[config.mk]
export PLATFORM = asap7
export DESIGN_NAME = fmul_share_arbiter
export DESIGN_NICKNAME = d
export VERILOG_FILES = /design/src/rtl/fmul_pkg.sv /design/src/rtl/rr_arbiter.sv /design/src/rtl/fmul_share_arbiter.sv
export SDC_FILE = /design/constraint.sdc
export NUM_CORES = 1
export LEC_CHECK = 0
export BUFFER_PORTS_ARGS = -buffer_cell BUFx4_ASAP7_75t_R
export CAP_MARGIN = 10
export CORE_AREA = 1 1 12.1 12.3
export CORNER = BC
export DETAILED_ROUTE_END_ITERATION = 6
export DIE_AREA = 0 0 13.1 13.3
export PLACE_DENSITY = 0.72
export SLEW_MARGIN = 20
export SYNTH_ARGS = -nofsm -noshare
export SYNTH_HDL_FRONTEND = slang
export SYNTH_HIERARCHICAL = 1
export SYNTH_MINIMUM_KEEP_SIZE = 0
export SYNTH_SLANG_ARGS = --single-unit
[constraint.sdc]
# times in ps, capacitances in fF
create_clock -name clk -period 270 [get_ports clk]
set_clock_uncertainty 15 [all_clocks]
set_input_delay 13.5 -clock clk [delete_from_list [all_inputs] [get_ports clk]]
set_output_delay 13.5 -clock clk [all_outputs]
set_load 1 [all_outputs]
[src/rtl/fmul_pkg.sv]
// fmul_pkg: 11-bit FloPoCo float layout shared by the fmul arbiter and its users
package fmul_pkg;
  localparam int FP_W    = 11;
  localparam int EXC_HI  = 10;
  localparam int EXC_LO  = 9;
  localparam int SIGN    = 8;
  localparam int EXP_HI  = 7;
  localparam int EXP_LO  = 4;
  localparam int FRAC_HI = 3;
  localparam int FRAC_LO = 0;
  typedef logic [FP_W-1:0] fp_t;
  typedef enum logic [1:0] {ZERO = 2'b00, NORMAL = 2'b01, INF = 2'b10, NAN = 2'b11} exc_e;
endpackage

[src/rtl/rr_arbiter.sv]
// rr_arbiter: combinational round-robin grant with a registered rotating pointer
module rr_arbiter #(
  parameter int N = 4,
  localparam int IW = $clog2(N)
) (
  input  logic          clk,
  input  logic          rst_n,
  input  logic [N-1:0]  req,
  output logic [N-1:0]  grant,
  output logic [IW-1:0] gidx
);
  logic [IW-1:0] ptr;
  logic [IW-1:0] j;
  // scan from the farthest index back toward ptr so the nearest requester wins
  always_comb begin
    grant = '0;
    gidx = '0;
    j = '0;
    for (int k = N - 1; k >= 0; k--) begin
      j = IW'((int'(ptr) + k) % N);
      if (req[j]) begin
        grant = '0;
        grant[j] = 1'b1;
        gidx = j;
      end
    end
  end
  // pointer moves just past the winner, only when something was granted
  always_ff @(posedge clk or negedge rst_n)
    if (!rst_n) ptr <= '0;
    else if (|grant) ptr <= (int'(gidx) == N - 1) ? '0 : gidx + 1'b1;
endmodule

[src/rtl/fmul_share_arbiter.sv]
// fmul_share_arbiter: round-robin sharing of one fmul among N_REQ requesters with tagged result return
module fmul_share_arbiter
  import fmul_pkg::*;
#(
  parameter int N_REQ    = 4,
  parameter int FMUL_LAT = 1
) (
  input  logic                  clk,
  input  logic                  rst_n,
  input  logic [N_REQ-1:0]      req_valid,
  output logic [N_REQ-1:0]      req_ready,
  input  logic [N_REQ*FP_W-1:0] req_x,
  input  logic [N_REQ*FP_W-1:0] req_y,
  output logic [FP_W-1:0]       mul_x,
  output logic [FP_W-1:0]       mul_y,
  input  logic [FP_W-1:0]       mul_r,
  output logic [N_REQ-1:0]      rsp_valid,
  input  logic [N_REQ-1:0]      rsp_ready,
  output logic [N_REQ*FP_W-1:0] rsp_r
);
  localparam int IW = $clog2(N_REQ);
  logic [N_REQ-1:0] grant, inflight, busy;
  logic [IW-1:0] gidx, tail_idx;
  logic [FMUL_LAT-1:0] pv;
  logic [IW-1:0] pidx [FMUL_LAT];
  logic tail_v;
  assign busy = inflight | rsp_valid;
  assign req_ready = grant;
  assign tail_v = pv[FMUL_LAT-1];
  assign tail_idx = pidx[FMUL_LAT-1];
  rr_arbiter #(.N(N_REQ)) u_arb (
    .clk  (clk),
    .rst_n(rst_n),
    .req  (req_valid & ~busy),
    .grant(grant),
    .gidx (gidx)
  );
  // operand mux to the fmul; idle cycles drive zero
  always_comb begin
    mul_x = '0;
    mul_y = '0;
    for (int i = 0; i < N_REQ; i++)
      if (grant[i]) begin
        mul_x = req_x[i*FP_W +: FP_W];
        mul_y = req_y[i*FP_W +: FP_W];
      end
  end
  // a requester is in flight while any tag stage carries its index
  always_comb begin
    inflight = '0;
    for (int s = 0; s < FMUL_LAT; s++)
      for (int i = 0; i < N_REQ; i++)
        if (pv[s] && pidx[s] == IW'(i)) inflight[i] = 1'b1;
  end
  // tag pipe shadows the fmul stages so each product knows its owner
  always_ff @(posedge clk or negedge rst_n)
    if (!rst_n) begin
      pv <= '0;
      for (int s = 0; s < FMUL_LAT; s++) pidx[s] <= '0;
    end else begin
      pv[0] <= |grant;
      pidx[0] <= gidx;
      for (int s = 1; s < FMUL_LAT; s++) begin
        pv[s] <= pv[s-1];
        pidx[s] <= pidx[s-1];
      end
    end
  // response slots: capture at pipe tail, clear on handshake, data is held
  always_ff @(posedge clk or negedge rst_n)
    if (!rst_n) begin
      rsp_valid <= '0;
      rsp_r <= '0;
    end else begin
      for (int i = 0; i < N_REQ; i++)
        if (tail_v && tail_idx == IW'(i)) begin
          rsp_valid[i] <= 1'b1;
          rsp_r[i*FP_W +: FP_W] <= mul_r;
        end else if (rsp_ready[i]) rsp_valid[i] <= 1'b0;
    end
  a_no_overwrite: assert property (@(posedge clk) disable iff (!rst_n) tail_v |-> !rsp_valid[tail_idx]);
endmodule

==> impl_metrics.prom, run 1 <==
# TYPE chip_impl_metric gauge
chip_impl_info{name="worst_setup_path_end_kind",value="output port"} 1
chip_impl_metric{name="pin_count_of_the_biggest_net_entering_global_routing",unit=""} 54
chip_impl_metric{name="async_flop_share",unit="%"} 100
chip_impl_info{name="endpoint",value="mul_x[7]"} 1
chip_impl_info{name="crit_path_start_kind",value="register"} 1
chip_impl_metric{name="report.final.hold_viol_count",unit=""} 0
chip_impl_info{name="synth.most_common_cell",value="AO21x1_ASAP7_75t_R"} 1
chip_impl_info{name="r2r_end",value="pv"} 1
chip_impl_metric{name="antenna_violating_nets_post_route",unit=""} 0
chip_impl_metric{name="die-area",unit="sq um"} 174
chip_impl_metric{name="pin_count",unit=""} 183
chip_impl_metric{name="area_growth_syn_to_layout",unit="%"} 63.3
chip_impl_metric{name="clk_path_buf_depth",unit=""} 2
chip_impl_metric{name="r2r_cells",unit=""} 9
chip_impl_metric{name="final.period_utilization",unit="%"} 122
chip_impl_metric{name="sequentialPowerShare",unit="%"} 20.8
chip_impl_metric{name="starting_utilization_of_the_core_area",unit="%"} 39.4
chip_impl_info{name="worst_path_max_delay_cell",value="DFFASRHQNx1_ASAP7_75t_R"} 1
chip_impl_metric{name="io_buffers",unit=""} 182
chip_impl_metric{name="synth.cell_area",unit="sq um"} 48.3
chip_impl_metric{name="synth.avg_cell_area",unit="sq um"} 0.131
chip_impl_metric{name="final-setup-viol-count",unit=""} 25
chip_impl_info{name="cts.root.buffer_cell",value="BUFx4_ASAP7_75t_R"} 1
chip_impl_metric{name="irDropWorstVdd",unit="mV"} 15.7
chip_impl_metric{name="synth.distinct_cells",unit=""} 27
chip_impl_metric{name="fin_ws",unit="ps"} -59.1
chip_impl_info{name="synth_area_leaders",value="DFFASRHQNx1_ASAP7_75t_R (42%), AO21x1_ASAP7_75t_R (11%), AND2x2_ASAP7_75t_R (7.8%)"} 1
chip_impl_metric{name="floorplan.die.width",unit="microns"} 13.1
chip_impl_metric{name="coreArea",unit="sq um"} 123
chip_impl_metric{name="fin_nets",unit=""} 774
chip_impl_info{name="yosys.area.top_type",value="DFFASRHQNx1_ASAP7_75t_R"} 1
chip_impl_metric{name="routed_wl",unit="mm"} 1.46
chip_impl_metric{name="instance_count_of_the_mapped_netlist",unit=""} 368
chip_impl_metric{name="switching_share",unit="%"} 34.8
chip_impl_info{name="tritoncts_clock_tree",value="built"} 1
chip_impl_info{name="violations",value="setup timing"} 1
chip_impl_metric{name="detailedRoute.firstIterationViolations",unit=""} 111
chip_impl_metric{name="combinationalPowerShare",unit="%"} 73.8
chip_impl_metric{name="dr.pass1.iters",unit=""} 3
chip_impl_metric{name="worst-endpoint-required",unit="ps"} 242
chip_impl_metric{name="timing.critical_path.arrival",unit="ps"} 301
chip_impl_metric{name="skew_pair_late_insertion_delay",unit="ps"} 44
chip_impl_metric{name="non_filler_instances",unit=""} 748
chip_impl_metric{name="p_clk_share",unit="%"} 5.3
chip_impl_metric{name="maxSlewHeadroom",unit="%"} 47.6
chip_impl_metric{name="timing.fmax",unit="MHz"} 3040
chip_impl_metric{name="detail_route.vias_per_cell",unit=""} 6.26
chip_impl_metric{name="drcViolationCount",unit=""} 0
chip_impl_info{name="crit_path_cell_trace",value="INVx1 > OR3x1 > AND3x4 > NOR2x2 > AO21x1 > AO32x1 > BUFx3 > NAND2x2 > BUFx6f > OA222x2 > BUFx6f"} 1
chip_impl_metric{name="grt_pass1_vias",unit=""} 4552
chip_impl_info{name="crit-reg2reg-launch",value="pidx[1]"} 1
chip_impl_metric{name="placed_cells_incl_taps",unit=""} 684
chip_impl_metric{name="insertedDiodeCount",unit=""} 0
chip_impl_metric{name="dp_hpwl",unit="mm"} 1.13
chip_impl_metric{name="static-leakage-power",unit="nW"} 45.6
chip_impl_metric{name="fp.dieH",unit="microns"} 13.3
chip_impl_metric{name="min_period",unit="ps"} 329
chip_impl_metric{name="critical_path_peak_fanout",unit=""} 7
chip_impl_metric{name="fin_total_pwr",unit="W"} 0.00280
chip_impl_metric{name="dr_total_vias",unit=""} 4685
chip_impl_metric{name="synth_top_area_share",unit="%"} 41.6
chip_impl_metric{name="max_slew.worst_pin.slew",unit="ps"} 168
chip_impl_info{name="path_class",value="register to output port"} 1
chip_impl_metric{name="cts_bufs_inserted",unit=""} 5
chip_impl_metric{name="first_pass_grt_wire_length",unit="mm"} 2.24
chip_impl_metric{name="rrSetupSlack",unit="ps"} 23
chip_impl_metric{name="final_replace_weighted_congestion",unit=""} 0.588
chip_impl_metric{name="fp-row-count",unit=""} 41
chip_impl_info{name="critical-path-top-cell-by-count",value="BUFx6f_ASAP7_75t_R"} 1
chip_impl_metric{name="synth_seq_cells",unit=""} 53
chip_impl_metric{name="finalMaxSlewViolations",unit=""} 0
chip_impl_metric{name="fin_util",unit="%"} 64.4
chip_impl_metric{name="fillerInstances",unit=""} 643
chip_impl_metric{name="clkTransAtPathRegs",unit="ps"} 21
chip_impl_metric{name="final_layout_size_suffix_gt1_share",unit="%"} 56.2
chip_impl_info{name="rsz0062_at_grt",value="true"} 1
chip_impl_metric{name="htree_levels",unit=""} 2
chip_impl_info{name="outcome",value="finished, violations left"} 1
chip_impl_info{name="synth.cells.most_frequent",value="AO21x1_ASAP7_75t_R (63), INVx1_ASAP7_75t_R (58), DFFASRHQNx1_ASAP7_75t_R (53)"} 1
chip_impl_metric{name="power_density",unit="mW/mm^2"} 35600
chip_impl_metric{name="cts.sink_count",unit=""} 53
chip_impl_metric{name="synth-warning-count",unit=""} 33
chip_impl_metric{name="power_switching",unit="W"} 0.000977
chip_impl_metric{name="drt-wirelength-per-cell",unit="microns"} 1.95
chip_impl_metric{name="internal_power",unit="W"} 0.00183
chip_impl_metric{name="drv.max_cap_violation_count",unit=""} 0
chip_impl_info{name="startpoint",value="pidx[1]"} 1
chip_impl_metric{name="grt.total_usage",unit="%"} 9.96
chip_impl_metric{name="synth.yosys.seq_area_share",unit="%"} 41.6
chip_impl_info{name="min-delay-path-class",value="input pin to register"} 1
chip_impl_info{name="ys_dominant_reg_cell",value="DFFASRHQNx1_ASAP7_75t_R"} 1
chip_impl_metric{name="critical_path.max_stage_delay",unit="ps"} 56
chip_impl_metric{name="grt-ovfl-total",unit=""} 0
-- how the worst min path moves through the flow --
stage | cells after the start | slack, ps | start | end
after global placement | 2 | 11 | rsp_ready[0] | rsp_valid[0]
after global routing | 4 | 0.08 | mul_r[3] | rsp_r[36]
after CTS | 4 | 0.4 | mul_r[2] | rsp_r[35]
final | 4 | 1 | mul_r[6] | rsp_r[28]
after detailed placement | 2 | 11 | rsp_ready[0] | rsp_valid[0]
after floorplan | 0 | -18 | rst_n | pidx[0]
-- worst max-delay path, delay by kind of cell, from the launching register on --
| family | cells | cell delay [ps] |
|---|---|---|
| simple gates | 4 | 70 |
| compound gates | 3 | 69 |
| buf+inv | 4 | 59 |
| flops | 1 | 56 |
-- flip-flops by register name, summed over array words and instances (netlist names) --
signal     flops
u_arb/ptr      2
rsp_valid      4
pv             1
pidx           2
rsp_r         44
-- stage by stage --
stage	setup TNS [ps]	setup slack, ps	area [sq um]	hold WS (ps)
after global routing	-1557	-69.0	78.9	0.0805
after detailed placement	-401	-18.7	71.8	10.6
after global placement	-346	-17.3	71.8	10.5
final	-1296	-59.1	78.9	1.42
after CTS	-1248	-57.2	76.6	0.398
after floorplan	-87.1	-4.54	51.1	-18.4
-- final cells by class --
class | instances | area [sq um] | area share [%]
Clock buffer | 7 | 0.656 | 0.832
Clock inverter | 1 | 0.0875 | 0.111
Inverter | 59 | 2.67 | 3.38
Multi-Input combinational cell | 221 | 23.0 | 29.2
Sequential cell | 53 | 20.1 | 25.5
Tap cell | 82 | 2.39 | 3.03
Tie cell | 53 | 2.32 | 2.94
Timing Repair Buffer | 272 | 27.7 | 35.1
-- layer usage --
layer	wire length [microns]	global-route usage, %	vias to the layer above
M1	-	-	1802
M7	0	0	-
M5	64	3.22	0
M6	0	0	0
M4	258	7.47	73
M2	442	18.9	2423
M3	697	19.6	387
-- cell families (layout without fill, tap and decap cells) --
logic type,Yosys count,after routing,share of synthesized area (%)
compound gates,111,111,25.6
simple gates,110,110,20.7
buf+inv,92,339,11.9
flops,53,53,41.6
other cells,2,53,0.181
-- placed cells by master, fill, tap and decap left out, drive strengths merged, types with 2 or more instances in the layout --
master     synthesis  final
OA211              2      2
AO21              63     63
TIEHI              2     53
AND2              43     43
OA21              11     11
OA222             21     21
INV               59     60
NAND2             14     14
AO221              2      2
DFFASRHQN         53     53
OAI21              6      6
AOI21              3      3
OR3                6      6
AND3              17     17
NOR2               5      5
OR2                3      3
BUF               33    279
AND4              22     22
-- repair_timing --
action | CTS | global route
hold buffers | 41 | 2
pin swaps | 11 | 14
resized for setup | 23 | 53
gates cloned | 1 | 3
endpoints found under the hold margin | 101 | 2
endpoints found under the setup margin | 26 | 26
setup buffers | 4 | 5
-- power by group through the flow --
stage,clock network (W),logic [W],registers (W)
CTS,0.000152,0.00190,0.000585
global placement,0,0.00179,0.000592
floorplan,0,0.00115,0.000577
detailed placement,0,0.00181,0.000593
finish,0.000149,0.00207,0.000585
global route,0.000160,0.00215,0.000593
No activity file was read; power rests on OpenSTA's default activity.
==> inputs of run 2 (changes only) <==
- CORE_AREA: 1 1 12.1 12.3 -> 1 1 11.6 11.8
- DIE_AREA: 0 0 13.1 13.3 -> 0 0 12.6 12.8
- PLACE_DENSITY: 0.72 -> 0.73
- SYNTH_HIERARCHICAL: 1 -> default
- SYNTH_MINIMUM_KEEP_SIZE: 0 -> default
==> run 2 against run 1 <==
Compared with the run above: the flow still finishes with violations (setup timing); via count fell by 3.9%; largest power group unchanged; flip-flop and latch count did not move; combinational power fell by 12%.
==> impl_metrics.prom, run 2 <==
# TYPE chip_impl_metric gauge
chip_impl_metric{name="routed_length_on_m4",unit="microns"} 153
chip_impl_metric{name="non_filler_instances",unit=""} 708
chip_impl_metric{name="synth.distinct_cells",unit=""} 32
chip_impl_metric{name="irDropWorstVdd",unit="mV"} 15.1
chip_impl_metric{name="antenna_violating_nets_post_route",unit=""} 0
chip_impl_metric{name="synth-warning-count",unit=""} 1
chip_impl_metric{name="placed_area",unit="sq um"} 67.5
chip_impl_metric{name="timing.critical_path.depth",unit=""} 9
chip_impl_info{name="most-common-layout-cells",value="BUFx4_ASAP7_75t_R (159), BUFx2_ASAP7_75t_R (61), INVx1_ASAP7_75t_R (54), DFFASRHQNx1_ASAP7_75t_R (53), TIEHIx1_ASAP7_75t_R (53)"} 1
chip_impl_info{name="top_usage_layer",value="M2"} 1
chip_impl_metric{name="instance_count_of_the_mapped_netlist",unit=""} 311
chip_impl_metric{name="fin_ws",unit="ps"} -33.9
chip_impl_metric{name="synth.yosys.seq_area_share",unit="%"} 45.7
chip_impl_metric{name="synth.cell_area",unit="sq um"} 43.9
chip_impl_metric{name="fin_nets",unit=""} 738
chip_impl_metric{name="starting_utilization_of_the_core_area",unit="%"} 39.6
chip_impl_info{name="ys_dominant_reg_cell",value="DFFASRHQNx1_ASAP7_75t_R"} 1
chip_impl_metric{name="cts_bufs_inserted",unit=""} 5
chip_impl_metric{name="min_period",unit="ps"} 304
chip_impl_metric{name="worst-endpoint-required",unit="ps"} 242
chip_impl_info{name="cts.root.buffer_cell",value="BUFx2_ASAP7_75t_R"} 1
chip_impl_info{name="worst_path_max_delay_cell",value="DFFASRHQNx1_ASAP7_75t_R"} 1
chip_impl_info{name="path_class",value="register to output port"} 1
chip_impl_info{name="violations",value="setup timing"} 1
chip_impl_metric{name="static-leakage-power",unit="nW"} 41.9
chip_impl_metric{name="drt-wirelength-per-cell",unit="microns"} 2.02
chip_impl_metric{name="global_route.usage.m3",unit="%"} 20.4
chip_impl_metric{name="timing.critical_path.arrival",unit="ps"} 275
chip_impl_metric{name="power_density",unit="mW/mm^2"} 34100
chip_impl_metric{name="grt-ovfl-total",unit=""} 0
chip_impl_info{name="synth.cells.most_frequent",value="INVx1_ASAP7_75t_R (54), DFFASRHQNx1_ASAP7_75t_R (53), AO21x1_ASAP7_75t_R (42)"} 1
chip_impl_metric{name="drcViolationCount",unit=""} 0
chip_impl_metric{name="critical_path_peak_fanout",unit=""} 15
chip_impl_metric{name="area_growth_syn_to_layout",unit="%"} 72.4
chip_impl_metric{name="cts.sink_count",unit=""} 53
chip_impl_metric{name="fp.dieH",unit="microns"} 12.8
chip_impl_metric{name="drv.max_cap_violation_count",unit=""} 0
chip_impl_metric{name="m3_wirelength",unit="microns"} 660
chip_impl_metric{name="final.period_utilization",unit="%"} 113
chip_impl_metric{name="clk_path_buf_depth",unit=""} 2
chip_impl_metric{name="dpl_worst_slack",unit="ps"} 7.21
chip_impl_metric{name="finish.instance_area",unit="sq um"} 75.8
chip_impl_metric{name="pin_count",unit=""} 183
chip_impl_info{name="yosys.area.top_type",value="DFFASRHQNx1_ASAP7_75t_R"} 1
chip_impl_metric{name="report.final.hold_viol_count",unit=""} 0
chip_impl_metric{name="wirelength_m2",unit="microns"} 492
chip_impl_metric{name="final_replace_weighted_congestion",unit=""} 0.543
chip_impl_metric{name="routed_wl",unit="mm"} 1.43
chip_impl_metric{name="floorplan.die.width",unit="microns"} 12.6
chip_impl_metric{name="finalMaxSlewViolations",unit=""} 0
chip_impl_info{name="critical-path-top-cell-by-count",value="BUFx6f_ASAP7_75t_R"} 1
chip_impl_info{name="outcome",value="finished, violations left"} 1
chip_impl_info{name="cpLargestDelayFamily",value="compound AO/OA/AOI/OAI gates"} 1
chip_impl_info{name="synth.most_common_cell",value="INVx1_ASAP7_75t_R"} 1
chip_impl_metric{name="grt.total_usage",unit="%"} 10.5
chip_impl_metric{name="grt.m4_usage",unit="%"} 2.89
chip_impl_metric{name="die-area",unit="sq um"} 161
chip_impl_metric{name="final-setup-viol-count",unit=""} 23
chip_impl_metric{name="timing.fmax",unit="MHz"} 3290
chip_impl_metric{name="largest_register_ffs",unit=""} 44
chip_impl_metric{name="coreArea",unit="sq um"} 111
chip_impl_metric{name="io_buffers",unit=""} 182
chip_impl_info{name="tritoncts_clock_tree",value="built"} 1
chip_impl_info{name="min-delay-path-class",value="input pin to async pin"} 1
chip_impl_metric{name="async_flop_share",unit="%"} 100
chip_impl_metric{name="max_slew.worst_pin.slew",unit="ps"} 200
chip_impl_metric{name="pin_count_of_the_biggest_net_entering_global_routing",unit=""} 54
chip_impl_metric{name="first_pass_grt_wire_length",unit="mm"} 2.19
chip_impl_metric{name="final_layout_size_suffix_gt1_share",unit="%"} 58.7
chip_impl_metric{name="maxSlewHeadroom",unit="%"} 37.5
chip_impl_info{name="reg.largest.list",value="rsp_r x44, rsp_valid x4"} 1
chip_impl_metric{name="dr_total_vias",unit=""} 4501
chip_impl_metric{name="worst-path-buf-inv",unit=""} 4
chip_impl_info{name="crit_path_start_kind",value="register"} 1
chip_impl_metric{name="grt_util_m2",unit="%"} 23.5
chip_impl_info{name="rsz0062_at_grt",value="true"} 1
chip_impl_metric{name="dr.pass1.iters",unit=""} 3
chip_impl_metric{name="synth_seq_cells",unit=""} 53
chip_impl_metric{name="clkTransAtPathRegs",unit="ps"} 35
chip_impl_metric{name="htree_levels",unit=""} 2
chip_impl_metric{name="skew_pair_late_insertion_delay",unit="ps"} 43
chip_impl_info{name="worst_setup_path_end_kind",value="output port"} 1
chip_impl_info{name="synth_area_leaders",value="DFFASRHQNx1_ASAP7_75t_R (46%), AO222x2_ASAP7_75t_R (8.8%), AO21x1_ASAP7_75t_R (8.4%)"} 1
chip_impl_metric{name="fin_total_pwr",unit="W"} 0.00259
chip_impl_metric{name="synth_top_area_share",unit="%"} 45.7
chip_impl_metric{name="r2r_cells",unit=""} 9
chip_impl_info{name="most_frequent_standard_cell_in_the_layout_excluding_fill_and_tap_cells",value="BUFx4_ASAP7_75t_R"} 1
chip_impl_metric{name="dp_hpwl",unit="mm"} 1.08
chip_impl_metric{name="fp-row-count",unit=""} 39
chip_impl_metric{name="placed_cells_incl_taps",unit=""} 625
chip_impl_metric{name="detailedRoute.firstIterationViolations",unit=""} 65
chip_impl_metric{name="critical_path.max_stage_delay",unit="ps"} 48
chip_impl_info{name="largest_register",value="rsp_r"} 1
chip_impl_metric{name="synth.avg_cell_area",unit="sq um"} 0.141
chip_impl_metric{name="grt_pass1_vias",unit=""} 4285
chip_impl_info{name="crit_path_cell_trace",value="BUFx3 > INVx4 > OA31x2 > OAI21x1 > OA211x2 > BUFx6f > AO222x2 > AO21x2 > BUFx6f"} 1
chip_impl_metric{name="insertedDiodeCount",unit=""} 0
chip_impl_metric{name="detail_route.vias_per_cell",unit=""} 6.36
==> run 2: changes by cell type after synthesis, sizes merged, moves of 4 or more <==
cell	previous run	this run
NOR2	5	14
AO21	63	58
INV	59	55
OA222	21	0
AO222	0	22
OA21	11	17
AND2	43	14
AND4	22	0
BUF	33	21
==> run 2: stage by stage <==
stage | utilization, % | TNS, ps | hold WS [ps]
floorplan | - | 0 | -18.4
CTS | 67.7 | -684 | 0.0980
global route | 68.3 | -897 | 0.0362
finish | 68.3 | -715 | 0.450
detailed placement | 60.9 | 0 | 10.6
global placement | 60.9 | 0 | 10.3
==> run 2: final cells by class <==
| class | instances | area, sq um |
|---|---|---|
| inverter | 55 | 2.45 |
| timing repair buffer | 279 | 27.9 |
| tie | 53 | 2.32 |
| clock buffer | 6 | 0.598 |
| tap | 78 | 2.27 |
| sequential | 53 | 20.1 |
| multi-input combinational | 182 | 19.9 |
| clock inverter | 2 | 0.146 |
| fill | 572 | 35.1 |
==> run 2: power by group <==
part / switching [W] / internal (W) / total, W
Clock: 0.0000951 / 0.0000552 / 0.000150
Combinational: 0.000698 / 0.00114 / 0.00183
Sequential: 0.0000931 / 0.000509 / 0.000603
==> run 2: final timing paths <==
| path | endpoint | slack (ps) | from |
|---|---|---|---|
| max in group asynchronous | rsp_r[0] | 184 | rst_n |
| setup reg to reg | u_arb.ptr[1] | 29 | pidx[0] |
| setup / recovery | mul_x[2] | -34 | pidx[0] |
| hold / removal | rsp_r[25] | 0.5 | rst_n |
| hold reg to reg | rsp_r[24] | 34 | rsp_r[24] |
| min in group clk | rsp_r[39] | 2 | mul_r[6] |
==> run 2: logic make-up (layout without fill, tap and decap cells) <==
family          Yosys count  after routing  synth area share, %
compound gates          117            118                 31.5
buf+inv                  76            342                 9.75
simple gates             64             64                 13.0
flops                    53             53                 45.7
other cells               1             53               0.0995
==> run 2: layer usage <==
metal,up-vias,part of all wire [%]
M7,-,0
M6,0,0
M5,0,8.5
M4,133,11
M3,365,46
M2,2344,34
M1,1659,-
==> run 2: timing repair <==
| action | CTS | global route |
|---|---|---|
| hold buffers | 53 | 3 |
| gates cloned | 4 | 1 |
| endpoints found under the setup margin | 23 | 25 |
| pin swaps | 23 | 6 |
| hold endpoints to repair | 102 | 3 |
| gates resized for setup | 58 | 7 |
| setup buffers | 11 | 4 |
==> run 2: worst min-delay path: cells and delay by family <==
family / cells / cell delay (ps)
buffers and inverters: 3 / 80
==> inputs of run 3 (changes only) <==
- ABC_AREA: default -> 1
- CORE_AREA: 1 1 11.6 11.8 -> 1 1 13.3 13.5
- DIE_AREA: 0 0 12.6 12.8 -> 0 0 14.3 14.5
- PLACE_DENSITY: 0.73 -> 0.69
==> run 3 against run 2 <==
Compared with the run above: the run still ends with setup timing unresolved; worst setup slack worse by 18 ps; cell count rose by 28%; synthesized cell count grew 48%; critical path depth up 5; first-iteration DRC count is 38% lower; hold slack improved by 3.8 ps; register-to-register slack worse by 33 ps; utilization shrank 7.0 points; clock power up 17%; critical path type unchanged; largest cell class is now multi-input gates.
==> impl_metrics.prom, run 3 <==
# TYPE chip_impl_metric gauge
chip_impl_info{name="outcome",value="finished, violations left"} 1
chip_impl_info{name="violations",value="setup timing"} 1
chip_impl_info{name="crit-reg2reg-launch",value="pv"} 1
chip_impl_metric{name="grt_util_m2",unit="%"} 18.8
chip_impl_metric{name="maxSlewHeadroom",unit="%"} 46.1
chip_impl_metric{name="r2r_cells",unit=""} 14
chip_impl_metric{name="grt.total_usage",unit="%"} 9.41
chip_impl_metric{name="fin_nets",unit=""} 921
chip_impl_metric{name="fin_ws",unit="ps"} -52.2
chip_impl_metric{name="starting_utilization_of_the_core_area",unit="%"} 38.6
chip_impl_metric{name="synth-simple-area-share",unit="%"} 32.7
chip_impl_metric{name="synth-warning-count",unit=""} 1
chip_impl_metric{name="critical_path_peak_fanout",unit=""} 6
chip_impl_info{name="tritoncts_clock_tree",value="built"} 1
chip_impl_metric{name="multi_input_comb_area",unit="sq um"} 32.6
chip_impl_metric{name="dr_total_vias",unit=""} 5201
chip_impl_metric{name="internal_power",unit="W"} 0.00209
chip_impl_info{name="worst_path_max_delay_cell",value="DFFASRHQNx1_ASAP7_75t_R"} 1
chip_impl_metric{name="pin_count_of_the_biggest_net_entering_global_routing",unit=""} 54
chip_impl_metric{name="drcViolationCount",unit=""} 0
chip_impl_metric{name="switching_share",unit="%"} 42.9
chip_impl_metric{name="detail_route.vias_per_cell",unit=""} 5.75
chip_impl_info{name="synth_area_leaders",value="DFFASRHQNx1_ASAP7_75t_R (34%), NAND2x1_ASAP7_75t_R (8.5%), NOR2x1_ASAP7_75t_R (8.2%)"} 1
chip_impl_metric{name="combinationalPowerShare",unit="%"} 79.4
chip_impl_metric{name="detailedRoute.firstIterationViolations",unit=""} 40
chip_impl_metric{name="synth.distinct_cells",unit=""} 31
chip_impl_info{name="worst_setup_path_end_kind",value="output port"} 1
chip_impl_metric{name="timing.critical_path.arrival",unit="ps"} 294
chip_impl_metric{name="routed_wl",unit="mm"} 1.60
chip_impl_metric{name="fillerInstances",unit=""} 767
chip_impl_metric{name="max_slew.worst_pin.slew",unit="ps"} 172
chip_impl_info{name="cts.root.buffer_cell",value="BUFx4_ASAP7_75t_R"} 1
chip_impl_metric{name="holdWs",unit="ps"} 4.23
chip_impl_metric{name="dpl_worst_slack",unit="ps"} -4.49
chip_impl_metric{name="timing.fmax",unit="MHz"} 3100
chip_impl_metric{name="seq_area",unit="sq um"} 20.1
chip_impl_info{name="r2r_end",value="u_arb.ptr[0]"} 1
chip_impl_info{name="endpoint",value="mul_y[3]"} 1
chip_impl_metric{name="final_layout_size_suffix_gt1_share",unit="%"} 46.6
chip_impl_metric{name="cts_bufs_inserted",unit=""} 5
chip_impl_metric{name="fin_tns_setup",unit="ps"} -1210
chip_impl_metric{name="non_filler_instances",unit=""} 905
chip_impl_metric{name="power_switching",unit="W"} 0.00157
chip_impl_metric{name="worst-endpoint-required",unit="ps"} 242
chip_impl_metric{name="power_density",unit="mW/mm^2"} 39200
chip_impl_info{name="top_usage_layer",value="M3"} 1
chip_impl_metric{name="pin_count",unit=""} 183
chip_impl_metric{name="synth.avg_cell_area",unit="sq um"} 0.128
chip_impl_info{name="synth.most_common_cell",value="INVx1_ASAP7_75t_R"} 1
chip_impl_metric{name="fin_util",unit="%"} 61.3
chip_impl_metric{name="first_pass_grt_wire_length",unit="mm"} 2.56
chip_impl_info{name="largest_register",value="rsp_r"} 1
chip_impl_metric{name="clk_path_buf_depth",unit=""} 2
chip_impl_info{name="rsz0062_at_grt",value="true"} 1
chip_impl_info{name="path_class",value="register to output port"} 1
chip_impl_info{name="most_frequent_standard_cell_in_the_layout_excluding_fill_and_tap_cells",value="BUFx4_ASAP7_75t_R"} 1
chip_impl_metric{name="final_replace_weighted_congestion",unit=""} 0.606
chip_impl_metric{name="report.final.hold_viol_count",unit=""} 0
chip_impl_metric{name="global_route.usage.m3",unit="%"} 19.3
chip_impl_info{name="synth.cells.most_frequent",value="INVx1_ASAP7_75t_R (81), NAND2x1_ASAP7_75t_R (57), NOR2x1_ASAP7_75t_R (55)"} 1
chip_impl_metric{name="die-area",unit="sq um"} 207
chip_impl_metric{name="static-leakage-power",unit="nW"} 53.0
chip_impl_metric{name="fp-row-count",unit=""} 46
chip_impl_info{name="crit_path_start_kind",value="register"} 1
chip_impl_metric{name="synth_seq_cells",unit=""} 53
chip_impl_metric{name="grt_pass1_vias",unit=""} 5190
chip_impl_metric{name="p_clk_share",unit="%"} 4.8
chip_impl_metric{name="dr.pass1.iters",unit=""} 3
chip_impl_metric{name="final-setup-viol-count",unit=""} 29
chip_impl_metric{name="critical_path.max_stage_delay",unit="ps"} 45
chip_impl_info{name="crit_path_cell_trace",value="BUFx6f > INVx6 > NAND2x2 > OAI21x1 > NAND2x2 > BUFx3 > AOI21x1 > AOI21x1 > OAI21x1 > BUFx3 > AND2x2 > AOI211x1 > NAND2x1 > BUFx4"} 1
chip_impl_metric{name="min_period",unit="ps"} 322
chip_impl_info{name="most-common-layout-cells",value="BUFx4_ASAP7_75t_R (180), INVx1_ASAP7_75t_R (79), BUFx3_ASAP7_75t_R (65), NAND2x1_ASAP7_75t_R (56)"} 1
chip_impl_info{name="dominant_combinational_cell_family_by_area_after_synthesis",value="simple AND/OR/NAND/NOR gates"} 1
chip_impl_metric{name="coreArea",unit="sq um"} 152
chip_impl_metric{name="htree_levels",unit=""} 2
chip_impl_metric{name="async_flop_share",unit="%"} 100
chip_impl_metric{name="final.period_utilization",unit="%"} 119
chip_impl_info{name="ys_dominant_reg_cell",value="DFFASRHQNx1_ASAP7_75t_R"} 1
chip_impl_metric{name="synth-adder-area-share",unit="%"} 0
chip_impl_metric{name="largest_register_ffs",unit=""} 44
chip_impl_metric{name="finalMaxSlewViolations",unit=""} 0
chip_impl_metric{name="floorplan.die.width",unit="microns"} 14.3
chip_impl_metric{name="skew_pair_late_insertion_delay",unit="ps"} 45
chip_impl_metric{name="area_growth_syn_to_layout",unit="%"} 58.6
chip_impl_metric{name="fp.dieH",unit="microns"} 14.5
chip_impl_metric{name="sequentialPowerShare",unit="%"} 15.8
chip_impl_metric{name="grt.m4_usage",unit="%"} 5.89
chip_impl_info{name="reg.largest.list",value="rsp_r x44, rsp_valid x4"} 1
chip_impl_metric{name="drt-wirelength-per-cell",unit="microns"} 1.77
chip_impl_metric{name="instance_count_of_the_mapped_netlist",unit=""} 460
chip_impl_metric{name="grt-ovfl-total",unit=""} 0
chip_impl_info{name="yosys.area.top_type",value="DFFASRHQNx1_ASAP7_75t_R"} 1
chip_impl_metric{name="synth_compound_gate_area_share",unit="%"} 21.7
chip_impl_metric{name="rrSetupSlack",unit="ps"} -4
chip_impl_metric{name="placed_cells_incl_taps",unit=""} 826
chip_impl_metric{name="dp_hpwl",unit="mm"} 1.30
chip_impl_metric{name="drv.max_cap_violation_count",unit=""} 0
chip_impl_metric{name="irDropWorstVdd",unit="mV"} 8.49
chip_impl_metric{name="synth_top_area_share",unit="%"} 34.2
chip_impl_metric{name="clkTransAtPathRegs",unit="ps"} 23
chip_impl_metric{name="synth.cell_area",unit="sq um"} 58.8
chip_impl_metric{name="antenna_violating_nets_post_route",unit=""} 0
chip_impl_metric{name="synth-xor-area-share",unit="%"} 0
chip_impl_metric{name="synth.yosys.seq_area_share",unit="%"} 34.2
chip_impl_metric{name="insertedDiodeCount",unit=""} 0
chip_impl_info{name="min-delay-path-class",value="input pin to register"} 1
chip_impl_info{name="startpoint",value="pv"} 1
chip_impl_metric{name="cts.sink_count",unit=""} 53
chip_impl_metric{name="io_buffers",unit=""} 182
[run 3: cell count changes in the layout (fill, tap and decap cells not counted), moves of 14 or more]
cell	before	now
AO21x2_ASAP7_75t_R	16	0
AO222x2_ASAP7_75t_R	22	0
AOI211x1_ASAP7_75t_R	0	16
AOI21x1_ASAP7_75t_R	3	18
BUFx3_ASAP7_75t_R	26	65
BUFx4_ASAP7_75t_R	159	180
BUFx6f_ASAP7_75t_R	32	17
INVx1_ASAP7_75t_R	54	79
NAND2x1_ASAP7_75t_R	15	56
NOR2x1_ASAP7_75t_R	13	53
OA21x2_ASAP7_75t_R	17	3
OAI21x1_ASAP7_75t_R	5	20
[run 3: layout make-up]
type | instances | area share (%)
multi-input combinational | 297 | 34.9
timing repair buffer | 315 | 32.8
sequential | 53 | 21.5
inverter | 87 | 4.41
tap | 92 | 2.88
tie | 53 | 2.48
clock buffer | 6 | 0.797
clock inverter | 2 | 0.203
[run 3: cells by family after synthesis]
logic type / count (synthesis)
and+or+nand+nor: 185
other: 1
DFF: 53
AOI/OAI and AO/OA: 111
buffers and inverters: 110
[run 3: how the worst min path moves through the flow]
stage | endpoint | cells past startpoint | slack, ps | from
floorplan | pidx[0] | 0 | -18 | rst_n
global placement | rsp_valid[0] | 2 | 10 | rsp_ready[0]
detailed placement | rsp_valid[3] | 2 | 10 | rsp_ready[3]
CTS | rsp_r[12] | 5 | 3 | mul_r[1]
global route | rsp_r[17] | 5 | 4 | mul_r[6]
finish | rsp_r[15] | 5 | 4 | mul_r[4]
[run 3: routing by layer]
layer  wire (microns)  share of wire (%)
M4                218                 14
M2                550                 34
M5                 58                3.6
M7                  0                  0
M3                773                 48
M6                  0                  0
[run 3: power by group through the flow]
| stage | registers (W) | logic [W] | clock network, W |
|---|---|---|---|
| 2_1_floorplan | 0.000580 | 0.00167 | 0 |
| 3_3_place_gp | 0.000585 | 0.00261 | 0 |
| 3_5_place_dp | 0.000587 | 0.00263 | 0 |
| 4_1_cts | 0.000578 | 0.00280 | 0.000176 |
| 5_1_grt | 0.000584 | 0.00303 | 0.000183 |
| 6_report | 0.000577 | 0.00290 | 0.000175 |
[run 3: through the flow]
stage	instance area, sq um	power, W
after global placement	85.8	0.00319
final	93.3	0.00365
after floorplan	61.1	0.00225
after global routing	93.3	0.00379
after detailed placement	85.8	0.00322
after CTS	91.8	0.00355
[run 3: what timing repair did]
| item | CTS | global route |
|---|---|---|
| pin swaps | 9 | 10 |
| cloned | 3 | 1 |
| resized for setup | 23 | 6 |
| endpoints found under the hold margin | 101 | 0 |
| setup endpoints to repair | 27 | 29 |
| setup buffers | 4 | 14 |
| hold buffers | 51 | 0 |
[run 3: critical path: cells and delay by family (launching register included)]
| family | cells | cell delay, ps |
|---|---|---|
| flip-flops | 1 | 45 |
| buffers and inverters | 5 | 86 |
| AND/OR/NAND/NOR | 4 | 43 |
| AO/OA/AOI/OAI | 5 | 72 |
